<file path="src/rtl/fphub_div_pkg.sv">
`default_nettype none
// ============================================================================
//  Module      : fphub_div_pkg
//  Description : Shared definitions for the HUB floating-point divider:
//                special-case codes, FSM state type and exponent bias.
//  Revision    : 1.0 - initial release
// ============================================================================
package fphub_div_pkg;

    // Case codes produced by the upstream special-case classifier
    localparam int CASE_NONE   = 0;
    localparam int CASE_INF_P  = 1;
    localparam int CASE_INF_N  = 2;
    localparam int CASE_ZERO_P = 3;
    localparam int CASE_ZERO_N = 4;
    localparam int CASE_ONE_P  = 5;
    localparam int CASE_ONE_N  = 6;

    typedef enum logic [1:0] {
        IDLE = 2'd0,
        ITER = 2'd1,
        DONE = 2'd2
    } div_state_t;

    // Exponent bias for an exponent field of width e_w
    function automatic int BIAS(input int e_w);
        return (1 << (e_w - 1)) - 1;
    endfunction

endpackage
`default_nettype wire

</file>
<file path="src/rtl/hub_mant_div_step.sv">
`default_nettype none
// ============================================================================
//  Module      : hub_mant_div_step
//  Description : One restoring-division step on HUB significands.
//                Produces one quotient bit and the shifted partial remainder.
//  Revision    : 1.0 - initial release
// ============================================================================
module hub_mant_div_step
    import fphub_div_pkg::*;
#(
    parameter int M = 23
) (
    input  logic [M+2:0] i_rem,
    input  logic [M+1:0] i_my,
    output logic [M+2:0] o_rem_next,
    output logic         o_q_bit
);

    logic [M+2:0] w_my_ext;
    logic [M+2:0] w_diff;
    logic [M+2:0] w_sel;

    assign w_my_ext = {1'b0, i_my};
    assign w_diff   = i_rem - w_my_ext;
    assign o_q_bit  = (i_rem >= w_my_ext);
    assign w_sel    = o_q_bit ? w_diff : i_rem;
    // The remainder stays below 2*my, so the MSB lost by the shift is always zero
    assign o_rem_next = w_sel << 1;

endmodule
`default_nettype wire

</file>
<file path="src/rtl/fphub_div_iter.sv">
`default_nettype none
// ============================================================================
//  Module      : fphub_div_iter
//  Description : Multi-cycle HUB floating-point divider. Non-special operands
//                go through a bit-serial restoring mantissa divider; special
//                operands return the precomputed result after one cycle.
//  Revision    : 1.0 - initial release
// ============================================================================
module fphub_div_iter
    import fphub_div_pkg::*;
#(
    parameter int M            = 23,
    parameter int E            = 8,
    parameter int SPECIAL_CASE = 7
) (
    input  logic                            clk,
    input  logic                            rst,
    input  logic                            in_valid,
    output logic                            in_ready,
    input  logic [E+M:0]                    X,
    input  logic [E+M:0]                    Y,
    input  logic [$clog2(SPECIAL_CASE)-1:0] X_special_case,
    input  logic [$clog2(SPECIAL_CASE)-1:0] Y_special_case,
    input  logic [E+M:0]                    special_result,
    output logic                            out_valid,
    input  logic                            out_ready,
    output logic [E+M:0]                    Z
);

    localparam int c_CW   = $clog2(SPECIAL_CASE);
    localparam int c_CNTW = $clog2(M + 2);

    div_state_t          r_state;
    div_state_t          w_state_next;

    logic [M+2:0]        r_rem;
    logic [M+1:0]        r_my;
    logic [M:0]          r_q;
    logic [c_CNTW-1:0]   r_cnt;
    logic signed [E+1:0] r_ez;
    logic                r_sign;
    logic [E+M:0]        r_z;

    logic                w_accept;
    logic                w_bypass;
    logic                w_last;
    logic [M+2:0]        w_rem_next;
    logic                w_q_bit;
    logic [M+1:0]        w_q_final;
    logic [M-1:0]        w_frac;
    logic signed [E+1:0] w_ex;
    logic signed [E+1:0] w_ey;
    logic signed [E+1:0] w_bias;
    logic signed [E+1:0] w_ez;
    logic signed [E+1:0] w_e;
    logic                w_ovf;
    logic                w_unf;
    logic [E+M:0]        w_z_norm;

    assign w_accept = in_valid && in_ready;

    // ONE on X with a NONE divisor still divides; only INF/ZERO on X bypass
    assign w_bypass = (Y_special_case != c_CW'(CASE_NONE))
                   || (X_special_case == c_CW'(CASE_INF_P))
                   || (X_special_case == c_CW'(CASE_INF_N))
                   || (X_special_case == c_CW'(CASE_ZERO_P))
                   || (X_special_case == c_CW'(CASE_ZERO_N));

    assign w_last = (r_cnt == c_CNTW'(M + 1));

    // Biased quotient exponent, signed with two guard bits for over/underflow
    assign w_ex   = {2'b00, X[E+M-1:M]};
    assign w_ey   = {2'b00, Y[E+M-1:M]};
    assign w_bias = (E+2)'(BIAS(E));
    assign w_ez   = w_ex - w_ey + w_bias;

    hub_mant_div_step #(
        .M (M)
    ) u_step (
        .i_rem      (r_rem),
        .i_my       (r_my),
        .o_rem_next (w_rem_next),
        .o_q_bit    (w_q_bit)
    );

    // Quotient including the bit produced in the final iteration
    assign w_q_final = {r_q, w_q_bit};
    assign w_frac    = w_q_final[M+1] ? w_q_final[M:1] : w_q_final[M-1:0];
    assign w_e       = w_q_final[M+1] ? r_ez : (r_ez - (E+2)'(1));
    assign w_ovf     = !w_e[E+1] && (w_e[E:0] >= (E+1)'((1 << E) - 1));
    assign w_unf     = w_e[E+1] || (w_e == '0);

    always_comb begin
        w_z_norm = {r_sign, w_e[E-1:0], w_frac};
        if (w_ovf) begin
            w_z_norm = {r_sign, {(E+M){1'b1}}};
        end else if (w_unf) begin
            w_z_norm = {r_sign, {(E+M){1'b0}}};
        end
    end

    // State register
    always_ff @(posedge clk) begin
        if (rst) begin
            r_state <= IDLE;
        end else begin
            r_state <= w_state_next;
        end
    end

    // Next-state and handshake outputs
    always_comb begin
        w_state_next = r_state;
        in_ready     = 1'b0;
        out_valid    = 1'b0;
        case (r_state)
            IDLE: begin
                in_ready = !rst;
                if (in_valid && !rst) begin
                    w_state_next = w_bypass ? DONE : ITER;
                end
            end
            ITER: begin
                if (w_last) begin
                    w_state_next = DONE;
                end
            end
            DONE: begin
                out_valid = 1'b1;
                if (out_ready) begin
                    w_state_next = IDLE;
                end
            end
            default: w_state_next = IDLE;
        endcase
    end

    // Operand capture, iteration datapath and result register
    always_ff @(posedge clk) begin
        if (rst) begin
            r_rem  <= '0;
            r_my   <= '0;
            r_q    <= '0;
            r_cnt  <= '0;
            r_ez   <= '0;
            r_sign <= 1'b0;
            r_z    <= '0;
        end else begin
            case (r_state)
                IDLE: begin
                    if (w_accept) begin
                        if (w_bypass) begin
                            r_z <= special_result;
                        end else begin
                            r_rem  <= {2'b01, X[M-1:0], 1'b1};
                            r_my   <= {1'b1, Y[M-1:0], 1'b1};
                            r_q    <= '0;
                            r_cnt  <= '0;
                            r_ez   <= w_ez;
                            r_sign <= X[E+M] ^ Y[E+M];
                        end
                    end
                end
                ITER: begin
                    r_rem <= w_rem_next;
                    r_q   <= {r_q[M-1:0], w_q_bit};
                    r_cnt <= r_cnt + c_CNTW'(1);
                    if (w_last) begin
                        r_z <= w_z_norm;
                    end
                end
                default: ;
            endcase
        end
    end

    assign Z = r_z;

endmodule
`default_nettype wire
</file>
<file path="config.mk">
export PLATFORM = asap7
export DESIGN_NAME = fphub_div_iter
export DESIGN_NICKNAME = d
export VERILOG_FILES = /design/src/rtl/fphub_div_pkg.sv /design/src/rtl/hub_mant_div_step.sv /design/src/rtl/fphub_div_iter.sv
export SDC_FILE = /design/constraint.sdc
export NUM_CORES = 1
export LEC_CHECK = 0
export ABC_CLOCK_PERIOD_IN_PS = 350
export BUFFER_PORTS_ARGS = -buffer_cell BUFx2_ASAP7_75t_R
export CAP_MARGIN = 25
export CORE_UTILIZATION = 45
export CORNER = BC
export CTS_BUF_LIST = BUFx4_ASAP7_75t_R BUFx8_ASAP7_75t_R
export DETAILED_ROUTE_END_ITERATION = 16
export PLACE_DENSITY_LB_ADDON = 0.15
export SYNTH_ARGS = -nofsm -noshare
export SYNTH_HDL_FRONTEND = slang
export SYNTH_SLANG_ARGS = --single-unit
</file>
<file path="constraint.sdc">
# times in ps, capacitances in fF
create_clock -name clk -period 350 [get_ports clk]
set_input_delay 17.5 -clock clk [delete_from_list [all_inputs] [get_ports clk]]
set_output_delay 17.5 -clock clk [all_outputs]
set_load 2 [all_outputs]
</file>
### Yosys cells after proc, flatten, opt, wreduce, memory -nomap -nowiden

Cells that the tools add are included.

| operators by class | value |
|---|---|
| add/sub/neg operators | 5 |
| magnitude comparators | 2 |
| eq/ne operators | 13 |
| multiplexer cells | 25 |
| bitwise operators | 2 |
| reduce and logical (&&, ||, !) cells | 18 |

Operator list:

| operator | count |
|---|---|
| 2-to-1 mux 32 bit | 3 |
| case mux 32 bit (2 select lines) | 1 |
| 2-to-1 mux 31 bit | 2 |
| 2-to-1 mux 26 bit | 2 |
| case mux 26 bit (2 select lines) | 1 |
| 2-to-1 mux 24 bit | 2 |
| case mux 24 bit (2 select lines) | 1 |
| greater-or-equal comparator 26 x 25 -> 1 bit | 1 |
| 2-to-1 mux 25 bit | 1 |
| subtractor 25 bit | 1 |
| 2-to-1 mux 23 bit | 1 |
| inequality test 2 bit (second input constant) | 6 |
| adder 9 x 8 -> 10 bit (second input constant) | 1 |
| zero test 10 bit | 1 |
| 2-to-1 mux 10 bit | 1 |
| 2-to-1 mux 5 bit | 2 |
| case mux 5 bit (2 select lines) | 1 |
| subtractor 10 x 2 -> 10 bit (second input constant) | 1 |
| greater-or-equal comparator 9 x 8 -> 1 bit (second input constant) | 1 |
| AND reduction 3 bit | 3 |
| subtractor 8 x 8 -> 9 bit | 1 |
| 2-to-1 mux 2 bit | 4 |
| == test 3 x 2 -> 1 bit (second input constant) | 2 |
| case mux 2 bit (3 select lines) | 1 |
| 16 further kinds | 24 |

| storage, ports and cells | value |
|---|---|
| register bits | 125 |
| input bits | 106 |
| output and inout port bits | 34 |
| logic and storage cells | 73 |

### Depth between registers and ports, before layout

Gate-level depths: netlist of the first run.

| depth | value |
|---|---|
| depth in word-level cells | 8 |
| gate-level depth with buffers | 13 |
| mapped depth without buffers | 13 |

### Modules after synthesis

Synthesis of the first run repeated with hierarchy kept, for this count alone.

| unflattened totals | value |
|---|---|
| cells, all modules | 1,147 |
| area total of the unflattened synthesis | 137.577 um^2 |

By module, submodules not included:

| module | instances | cells an instance | area each (um^2) |
|---|---|---|---|
| fphub_div_iter | 1 | 794 | 96.709 |
| hub_mant_div_step | 1 | 353 | 40.868 |

### Worst setup path before layout of the first run

OpenSTA, ideal clock, no wires.

| timing path | value |
|---|---|
| kind | flip-flop to flip-flop |
| from | register r_my[0] |
| to | register r_rem[10] |
| library setup time | 15.2 ps |
| data arrival time | 291.2 ps |
| path slack | 43.6 ps |
| cell stages (with the launch flop) | 13 |
| clock period less this slack | 306.4 ps |
| cells stage by stage | DFFHQNx1 INVx1 AND2x2 FAx1 MAJx2 OA211x2 OAI21x1 OA31x2 OAI21x1 BUFx2 AND2x2 XNOR2x2 OA211x2 |

| on the way | value |
|---|---|
| longest elaborated chain between the ends | 3 |

Ends and longest elaborated chain:

| element | RTL line | source |
|---|---|---|
| start, declared | fphub_div_iter.sv:37 | `logic [M+1:0] r_my;` |
| start signal, assigned | fphub_div_iter.sv:156 | `r_my <= {1'b1, Y[M-1:0], 1'b1};` |
| subtractor 25 bit / greater-or-equal comparator 26 x 25 -> 1 bit (equally long branches) | hub_mant_div_step.sv:24, hub_mant_div_step.sv:25 |  |
| 2-to-1 mux 25 bit * | hub_mant_div_step.sv:26 | `assign w_sel = o_q_bit ? w_diff : i_rem;` |
| case mux 26 bit (2 select lines) * | fphub_div_iter.sv:149 | `case (r_state)` |
| end signal, assigned | fphub_div_iter.sv:155 | `r_rem <= {2'b01, X[M-1:0], 1'b1};` |
| end signal, assigned | fphub_div_iter.sv:165 | `r_rem <= w_rem_next;` |
| end, declared | fphub_div_iter.sv:36 | `logic [M+2:0] r_rem;` |

Mark *: on every way between the ends. The rest lies on a longest branch, timed or not.
A chain may end at the register's enable or synchronous reset.

### Worst setup path in the final report of the first run

| timing path | value |
|---|---|
| from | register r_my[0] |
| to | register r_rem[25] |

The elaborated chain is that of the path after synthesis.

==> summary.txt, run 1 <==
Die ar. -> 350 um2
Number of post-CTS setup repair buffers -> 0
Nets -> 1,393
Dpl hpwl -> 2080 um
Status -> completed
Max Root-Sink Buffers -> 2
Comb power frac -> 0.529
Actual slew at the worst max-slew pin -> 138 ps
Average size of a mapped cell -> 0.124 um2
Leak -> 105 nW
Antenna viol nets, final -> 0
Final setup fails -> 0
Fill cells -> 1,538
Total GRT Usage -> 0.103
CTS Root Cell -> BUFx4
RR Startpoint -> r_my[0]
Worst path cell trace -> INVx1, AND2x2, FAx1, MAJx2, OA211x2, OAI21x1, OA31x2, OAI21x1, INVx1, OR3x1, XNOR2x2, OAI22x1
Hold buffer count at cts -> 140
Sequential share of power -> 0.268
Crit path max fanout -> 13
Max incr delay on CP -> 49 ps
Bufs and invs on worst path -> 2
Peak VDD IR -> 0.00753 V
Relative slew slack -> 0.569
DRC -> 0
Cell area power density -> 16,300 nW/um2
Pre-CTS WS -> 26.9 ps
Via count -> 10,235
Commonest cells in the netlist -> 124 x DFFHQNx1, 109 x INVx1, 94 x OA211x2
Switching power total -> 0.897 mW
Sequential cell area -> 36.2 um2
Post-CTS sizing -> 0
Fin Setup TNS -> 0 ps
Yosys warnings -> 1
Setup slack after layout -> 26.8 ps
Area leader, netlist -> DFFHQNx1
Wire length of the first global-routing pass -> 4610 um
CP endpoint kind -> flop
Crit start category -> flop
Ys flop type -> DFFHQNx1
Die Wd -> 18.7 um
Slowest cell on the critical path -> DFFHQNx1
Clk pwr share -> 0.202
Number of global-route vias before repair -> 9,432
Number of max-cap violations -> 0
CTS sink cnt -> 124
Synth top area share -> 0.288
CTS tree -> built
WP data required -> 397 ps
Max Fclk -> 3090 MHz
Share of post-route cells with drive strength above 1 -> 0.524
Distinct cells, synth -> 38
Worst path arrival time -> 370 ps
Ant diodes -> 0
Tmin final -> 323 ps
Crit path max-delay family -> compound AO/OA/AOI/OAI gates
Synthesis-to-layout area growth -> 21.6%
Reg clk slew, reported paths -> 15 ps
Seq cells post-synth -> 124
Die extent in y -> 18.7 um
Int Pwr -> 1.59 mW
Slew Limit Fails -> 0
GPL Wtd Cong -> 0.573
Num CTS Buffers -> 17
Sequential share of the synthesized area -> 0.288
Crit. Startpoint -> r_my[0]
Most common cell in the netlist -> DFFHQNx1
# port buffers -> 139
Max H-tree Level -> 4
Row count -> 61
Via/cell ratio -> 7.21
Crit path kind -> flop to flop
Tcrit/Tclk final -> 0.923
RSZ-0062 raised after global routing -> false
Mapped Area -> 126 um2
Post-Synthesis Cells -> 1,018
Drt total wl -> 2970 um
Core Area -> 275 um2
Worst min path class -> primary input to flop
Sw Ratio -> 0.360
Clock Latency Late Sink -> 59 ps
Initial core utilization -> 0.457
Initial DRC Count -> 264
Footprint of the multi-input gates -> 80.0 um2
Number of I/O pins -> 140
Fin. Hold Viols -> 0
Post-DR wirelength/cell -> 2.09 um
Gr ovfl total -> 0
Largest net degree at the start of global routing -> 76
Overall power -> 2.49 mW
Async set-reset flop share out of synthesis -> 0
Post-Synthesis Net Count -> 1,127
Beginning of the worst hold path -> special_result[26]
Synth area leaders -> DFFHQNx1 29%, XNOR2x2 9.3%, OA211x2 8.7%
Final clock skew -> 4.46 ps
1st-pass router iterations -> 4
layout make-up:
class,count,share of cell area
clock buffers,17,0.0190
well taps,122,0.0233
inverters,109,0.0312
flip-flops and latches,124,0.236
clock inverters,15,0.0145
multi-input cells,723,0.523
repair buffers,309,0.153
routing by layer:
metal  part of all wire  GRT usage  wire length [um]
M6                    0          0                 0
M2                 0.44      0.257              1320
M4                0.079     0.0309               233
M7                    0          0                 0
M5                0.028     0.0238                84
M3                 0.45      0.192              1330
worst min-delay path: cells and delay by family:
family / cells / cell delay (ps)
buffers and inverters: 2 / 23
AOI/OAI and AO/OA: 2 / 25
and+or+nand+nor: 1 / 8
final timing paths:
check / endpoint / slack [ps] / cells after the start
max reg2reg: r_rem[25] / 27 / 12
min: Z[26] / 3 / 5
max: r_rem[25] / 27 / 12
min reg2reg: r_rem[25] / 40 / 1
cells in the final DEF, fill, tap and decap left out, types with 51 or more instances in the layout:
master    count
BUFx2       284
OA21x2       79
AO21x1       53
NAND2x1      88
XNOR2x2      73
OR3x1        61
INVx1       109
DFFHQNx1    124
OA211x2      94
AND2x2       51
sequential cells by signal, summed over array words and instances (netlist names):
register / flops
r_sign: 1
r_my: 24
r_ez: 10
Z: 32
r_state: 2
r_q: 24
r_cnt: 5
r_rem: 26
stage by stage:
stage | util | hold WS [ps] | instance area (um2) | cells
after floorplan | - | 21.8 | 126 | 1018
after global placement | 0.498 | 34.7 | 137 | 1241
after detailed placement | 0.498 | 34.7 | 137 | 1241
after CTS | 0.554 | 0.00840 | 152 | 1413
after global routing | 0.556 | 0.201 | 153 | 1419
final | 0.556 | 2.78 | 153 | 1419
cells by family (layout without fill, tap and decap cells):
group / count (synthesis) / in the layout / synth area share
DFF: 124 / 124 / 0.288
adders and majority gates: 16 / 16 / 0.0184
xor gates and xnor gates: 83 / 83 / 0.106
and+or+nand+nor: 296 / 296 / 0.210
AOI/OAI and AO/OA: 328 / 328 / 0.302
buffers and inverters: 171 / 450 / 0.0764
power by group through the flow:
stage	clock network (mW)	registers [mW]	logic, mW
after global routing	0.527	0.672	1.37
after floorplan	0	0.680	1.13
final	0.504	0.669	1.32
after CTS	0.508	0.669	1.32
after detailed placement	0	0.687	1.28
after global placement	0	0.686	1.28
Note: power is estimated with default switching activity, not from simulation.
==> inputs of run 2 (changes only) <==
Settings changed: CORE_ASPECT_RATIO set to 1.1.
==> summary.txt, run 2 (synthesis results as in run 1) <==
Status -> completed
Routed length on M2 -> 1090 um (-18%)
Slew Limit Fails -> 0 (unchanged)
Clock Latency Late Sink -> 59 ps (about the same)
Int Pwr -> 1.61 mW (+1.2%)
Total GRT Usage -> 0.0980 (-0.00478)
Comb power frac -> 0.527 (-0.002)
Initial core utilization -> 0.458 (+0.000802)
WP data required -> 394 ps (-4 ps)
Via count -> 9,887 (-3.4%)
1st-pass router iterations -> 4 (unchanged)
Dpl hpwl -> 1980 um (-4.6%)
Most common cell after layout, fill and taps aside -> BUFx2
Die Wd -> 17.9 um (-4.2%)
Reg clk slew, reported paths -> 13 ps (about the same)
Sw Ratio -> 0.353 (-0.00687)
Sequential share of power -> 0.268 (about the same)
Fin. Hold Viols -> 0 (unchanged)
RSZ-0062 raised after global routing -> false
GPL Wtd Cong -> 0.571 (-0.37%)
Clk pwr share -> 0.204 (+0.002)
Number of I/O pins -> 140 (unchanged)
Switching power total -> 0.881 mW (-1.8%)
Nets -> 1,390 (-0.22%)
Row count -> 64 (+4.9%)
Worst path arrival time -> 366 ps (-5 ps)
Die extent in y -> 19.5 um (+4.4%)
Leak -> 104 nW (-0.64%)
Ant diodes -> 0 (unchanged)
Worst path cell trace -> INVx1, AND2x2, FAx1, MAJx2, OA211x2, OAI21x1, OA31x2, OAI21x1, BUFx3, OAI21x1, AOI211x1, XNOR2x2, AOI211x1
Cell area power density -> 16,400 nW/um2 (+0.80%)
Critical Path Stages -> 13 (+1)
Crit path max fanout -> 8 (-5)
Die ar. -> 350 um2 (about the same)
Max incr delay on CP -> 48 ps (about the same)
Wire length of the first global-routing pass -> 4520 um (-1.9%)
Drt total wl -> 2810 um (-5.3%)
Hold depth -> 5 (unchanged)
Beginning of the worst hold path -> X[15]
Crit start category -> flop
Final clock skew -> 4.41 ps (-0.0565 ps)
Final setup fails -> 0 (unchanged)
Bufs and invs on worst path -> 2 (unchanged)
Max Root-Sink Buffers -> 2 (unchanged)
Number of max-cap violations -> 0 (unchanged)
CP dominant cell by count -> OAI21x1
Post-DR wirelength/cell -> 1.97 um (-5.5%)
CTS sink cnt -> 124 (unchanged)
Crit path max-delay family -> compound AO/OA/AOI/OAI gates
Reg2reg end -> r_rem[22]
Most frequent cells in the layout -> 284 x BUFx2, 124 x DFFHQNx1, 108 x INVx1
DRC -> 0 (unchanged)
Actual slew at the worst max-slew pin -> 139 ps (+1.01 ps)
Worst reg-to-reg setup slack -> 28 ps (about the same)
Number of global-route vias before repair -> 9,623 (+2.0%)
M4 wire len -> 178 um (-24%)
Share of post-route cells with drive strength above 1 -> 0.523 (about the same)
Core Area -> 274 um2 (-0.18%)
Max reg flops -> 32 (unchanged)
Post-CTS sizing -> 0 (unchanged)
# port buffers -> 139 (unchanged)
Fin Setup TNS -> 0 ps (unchanged)
Max Fclk -> 3100 MHz (+0.32%)
Num CTS Buffers -> 17 (unchanged)
Initial DRC Count -> 221 (-16%)
Fin util -> 0.554 (-0.00280)
Relative slew slack -> 0.566 (-0.00316)
Max H-tree Level -> 4 (unchanged)
CP endpoint kind -> flop
RR Startpoint -> r_my[0]
Peak VDD IR -> 0.00572 V (-24%)
Tcrit/Tclk final -> 0.921 (-0.00296)
Worst min path class -> primary input to flop
Overall power -> 2.49 mW (+0.11%)
Tmin final -> 322 ps (-1.04 ps)
Gr ovfl total -> 0 (unchanged)
Synthesis-to-layout area growth -> 20.8%
M3 wire len -> 1440 um (+8.1%)
Antenna viol nets, final -> 0 (unchanged)
Crit path kind -> flop to flop
Hold Path Sink -> r_rem[16]
CTS Root Cell -> BUFx4
Slowest cell on the critical path -> DFFHQNx1
Via/cell ratio -> 6.95 (-3.6%)
CTS tree -> built
Worst r2r path cells -> 13 (+1)
Largest net degree at the start of global routing -> 73 (-3.9%)
run 2: cell count changes in the layout (fill, tap and decap cells not counted):
cell          delta
INVx6            +1
INVx3            +1
BUFx16f          -1
BUFx8            +1
BUFx3            -2
INVx4            +1
BUFx4            +2
INVx1            -1
CKINVDCx6p67     -1
INVx2            -2
INVx5            +1
CKINVDCx5p33     -3
run 2: timing repair:
action | 4_1_cts | 5_1_grt
hold buffers | 142 | 3
endpoints found under the hold margin | 82 | 3
setup buffers | 0 | 0
run 2: final cells by class:
| type | count | area [um2] |
|---|---|---|
| well taps | 128 | 3.73 |
| inverters | 109 | 4.78 |
| flip-flops and latches | 124 | 36.2 |
| clock buffers | 20 | 3.28 |
| multi-input cells | 723 | 80.0 |
| fillers | 1549 | 122 |
| repair buffers | 306 | 22.9 |
| clock inverters | 12 | 1.11 |
run 2: how the worst max path moves through the flow:
stage,slack (ps),startpoint,end
2_1_floorplan,44,r_my[0],r_rem[10]
6_report,28,r_my[0],r_rem[22]
3_5_place_dp,30,r_my[0],r_rem[14]
4_1_cts,26,r_my[0],r_rem[22]
5_1_grt,15,r_my[0],r_rem[22]
3_3_place_gp,35,r_my[0],r_rem[14]
run 2: power groups by stage:
stage | logic (mW) | clock network, mW | registers (mW)
floorplan | 1.13 | 0 | 0.680
CTS | 1.32 | 0.515 | 0.670
global placement | 1.28 | 0 | 0.687
finish | 1.32 | 0.510 | 0.670
detailed placement | 1.28 | 0 | 0.687
global route | 1.37 | 0.533 | 0.672
run 2: tightest hold or removal path, delay by kind of cell:
| kind | cells | cell delay, ps |
|---|---|---|
| and+or+nand+nor | 1 | 7 |
| AOI/OAI and AO/OA | 2 | 24 |
| buffers and inverters | 2 | 23 |
run 2: layer usage:
layer | part of all wire | GRT usage
M5 | 0.037 | 0.0292
M3 | 0.51 | 0.210
M2 | 0.39 | 0.211
M7 | 0 | 0
M4 | 0.063 | 0.0235
M6 | 0 | 0
run 2: through the flow:
stage	std cells	hold slack (ps)	setup WS, ps	cell area (um2)
after global placement	1245	34.5	34.5	137
final	1422	1.95	27.8	152
after detailed placement	1245	34.7	29.7	137
after CTS	1419	0.260	26.4	152
after global routing	1422	0.701	15.1	152
after floorplan	1018	21.8	43.6	126
==> inputs of run 3 (changes only) <==
Settings changed: HOLD_SLACK_MARGIN set to 2.0, SETUP_SLACK_MARGIN set to 50.0.
==> summary.txt, run 3 (synthesis results as in run 1) <==
Status -> completed
Dpl hpwl -> 2010 um (+1.7%)
Crit path kind -> flop to flop
CTS sink cnt -> 124 (unchanged)
Max Root-Sink Buffers -> 2 (unchanged)
Nets -> 1,417 (+1.9%)
Critical Path Stages -> 10 (-3)
Synthesis-to-layout area growth -> 23.3%
Final clock skew -> 4.11 ps (-0.297 ps)
RR Startpoint -> r_rem[6]
Final Cell Area -> 155 um2 (+2.1%)
Post-DR wirelength/cell -> 2.01 um (+2.0%)
Reg clk slew, reported paths -> 13 ps (about the same)
Row count -> 64 (unchanged)
Drt total wl -> 2920 um (+3.9%)
Crit path max-delay family -> compound AO/OA/AOI/OAI gates
Largest net degree at the start of global routing -> 73 (unchanged)
Cell Count, Final, Fillers Out -> 1,449 (+1.9%)
Fill cells -> 1,545 (-0.26%)
1st-pass router iterations -> 6 (+2)
Number of max-cap violations -> 0 (unchanged)
DRC -> 0 (unchanged)
Crit start category -> flop
Critical path destination -> r_rem[22]
Crit. Startpoint -> r_rem[6]
Max reg flops -> 32 (unchanged)
Worst path arrival time -> 342 ps (-24 ps)
Tmin final -> 299 ps (-23.1 ps)
Die Wd -> 17.9 um (unchanged)
Wire length of the first global-routing pass -> 4600 um (+1.7%)
Cell area power density -> 16,300 nW/um2 (-0.48%)
Most common cell after layout, fill and taps aside -> BUFx2
Tcrit/Tclk final -> 0.854 (-0.0660)
Initial DRC Count -> 179 (-19%)
Max H-tree Level -> 4 (unchanged)
Worst r2r path cells -> 10 (-3)
Area after DPL -> 137 um2 (+0.14%)
WP data required -> 393 ps (about the same)
Ant diodes -> 0 (unchanged)
Fin Setup TNS -> 0 ps (unchanged)
RSZ-0062 raised after global routing -> true
Total GRT Usage -> 0.0995 (+0.00145)
Overall power -> 2.53 mW (+1.6%)
Relative slew slack -> 0.371 (-0.194)
Placed Cells -> 1,245 (unchanged)
Die extent in y -> 19.5 um (unchanged)
Num CTS Buffers -> 17 (unchanged)
Initial core utilization -> 0.458 (unchanged)
Die ar. -> 350 um2 (unchanged)
# port buffers -> 139 (unchanged)
Bufs and invs on worst path -> 0 (-2)
CTS tree -> built
Via count -> 10,186 (+3.0%)
Clock Latency Late Sink -> 59 ps (about the same)
Core Area -> 274 um2 (unchanged)
Gr ovfl total -> 0 (unchanged)
Actual slew at the worst max-slew pin -> 201 ps (+62.2 ps)
Most frequent cells in the layout -> 288 x BUFx2, 122 x DFFHQNx1, 106 x INVx1
Worst hold slack -> 3.28 ps (+1.33 ps)
Leak -> 108 nW (+4.1%)
Slowest cell on the critical path -> DFFHQNx1
CP endpoint kind -> flop
Max incr delay on CP -> 46 ps (-2 ps)
Number of I/O pins -> 140 (unchanged)
Peak VDD IR -> 0.00612 V (+7.0%)
Worst reg-to-reg setup slack -> 51 ps (+23 ps)
Via/cell ratio -> 7.03 (+1.1%)
Number of global-route vias before repair -> 9,692 (+0.72%)
Share of post-route cells with drive strength above 1 -> 0.536 (+0.0128)
GPL Wtd Cong -> 0.579 (+1.3%)
Max Fclk -> 3340 MHz (+7.7%)
Worst path cell trace -> XNOR2x2, AND2x2, AO32x1, AO21x1, AO21x1, OA211x2, OA211x2, AOI211x1, XNOR2x2, AOI211x1
Worst min path class -> primary input to flop
Slew Limit Fails -> 0 (unchanged)
Final setup fails -> 0 (unchanged)
CTS Root Cell -> BUFx4
Fin. Hold Viols -> 0 (unchanged)
Crit path max fanout -> 6 (-2)
Reg2reg end -> r_rem[22]
Antenna viol nets, final -> 0 (unchanged)
-- run 3: layout make-up --
type	count	area, um2	share of cell area
clock buffers	19	3.18	0.0205
clock inverters	13	1.14	0.00734
inverters	109	4.81	0.0310
multi-input cells	724	80.3	0.518
flip-flops and latches	124	36.2	0.233
well taps	128	3.73	0.0241
repair buffers	332	25.7	0.166
-- run 3: what timing repair did --
| action | CTS | global route |
|---|---|---|
| pin swaps | 3 | 7 |
| resized for setup | 5 | 7 |
| endpoints found under the setup margin | 41 | 38 |
| cloned | 1 | 2 |
| setup buffers | 3 | 16 |
| hold buffers | 148 | 1 |
| endpoints found under the hold margin | 82 | 1 |
-- run 3: worst min path at each step --
stage / startpoint / endpoint / cells after the start / slack (ps)
2_1_floorplan: X[20] / r_rem[21] / 2 / 22
3_3_place_gp: Y[6] / r_my[7] / 2 / 35
3_5_place_dp: Y[6] / r_my[7] / 2 / 35
4_1_cts: Y_special_case[1] / r_state[0] / 5 / 2
5_1_grt: special_result[19] / Z[19] / 5 / 2
6_report: rst / r_state[1] / 3 / 3
-- run 3: layer usage --
layer / wire length [um] / global-route usage / part of all wire / vias to the layer above
M7: 0 / 0 / 0 / -
M6: 0 / 0 / 0 / 0
M5: 106 / 0.0280 / 0.036 / 0
M4: 201 / 0.0240 / 0.069 / 96
M3: 1500 / 0.214 / 0.51 / 402
M2: 1110 / 0.214 / 0.38 / 5587
M1: - / - / - / 4101
-- run 3: power by group --
group	switching, mW	total (mW)	internal, mW
sequential	0.0461	0.671	0.625
combinational	0.601	1.36	0.760
clock	0.246	0.502	0.256
total	0.893	2.53	1.64
-- run 3: worst reg2reg max path, stage by stage, from the launching register on --
cell and delay (ps):
DFFHQNx1 46, XNOR2x2 33, AND2x2 19, AO32x1 23, AO21x1 21, AO21x1 30
OA211x2 36, OA211x2 27, AOI211x1 12, XNOR2x2 27, AOI211x1 10
-- run 3: stage by stage --
step / utilization / setup WS, ps
floorplan: - / 50.9
global placement: 0.500 / 35.0
finish: 0.565 / 50.9
detailed placement: 0.500 / 31.8
global route: 0.565 / 43.9
CTS: 0.557 / 49.1
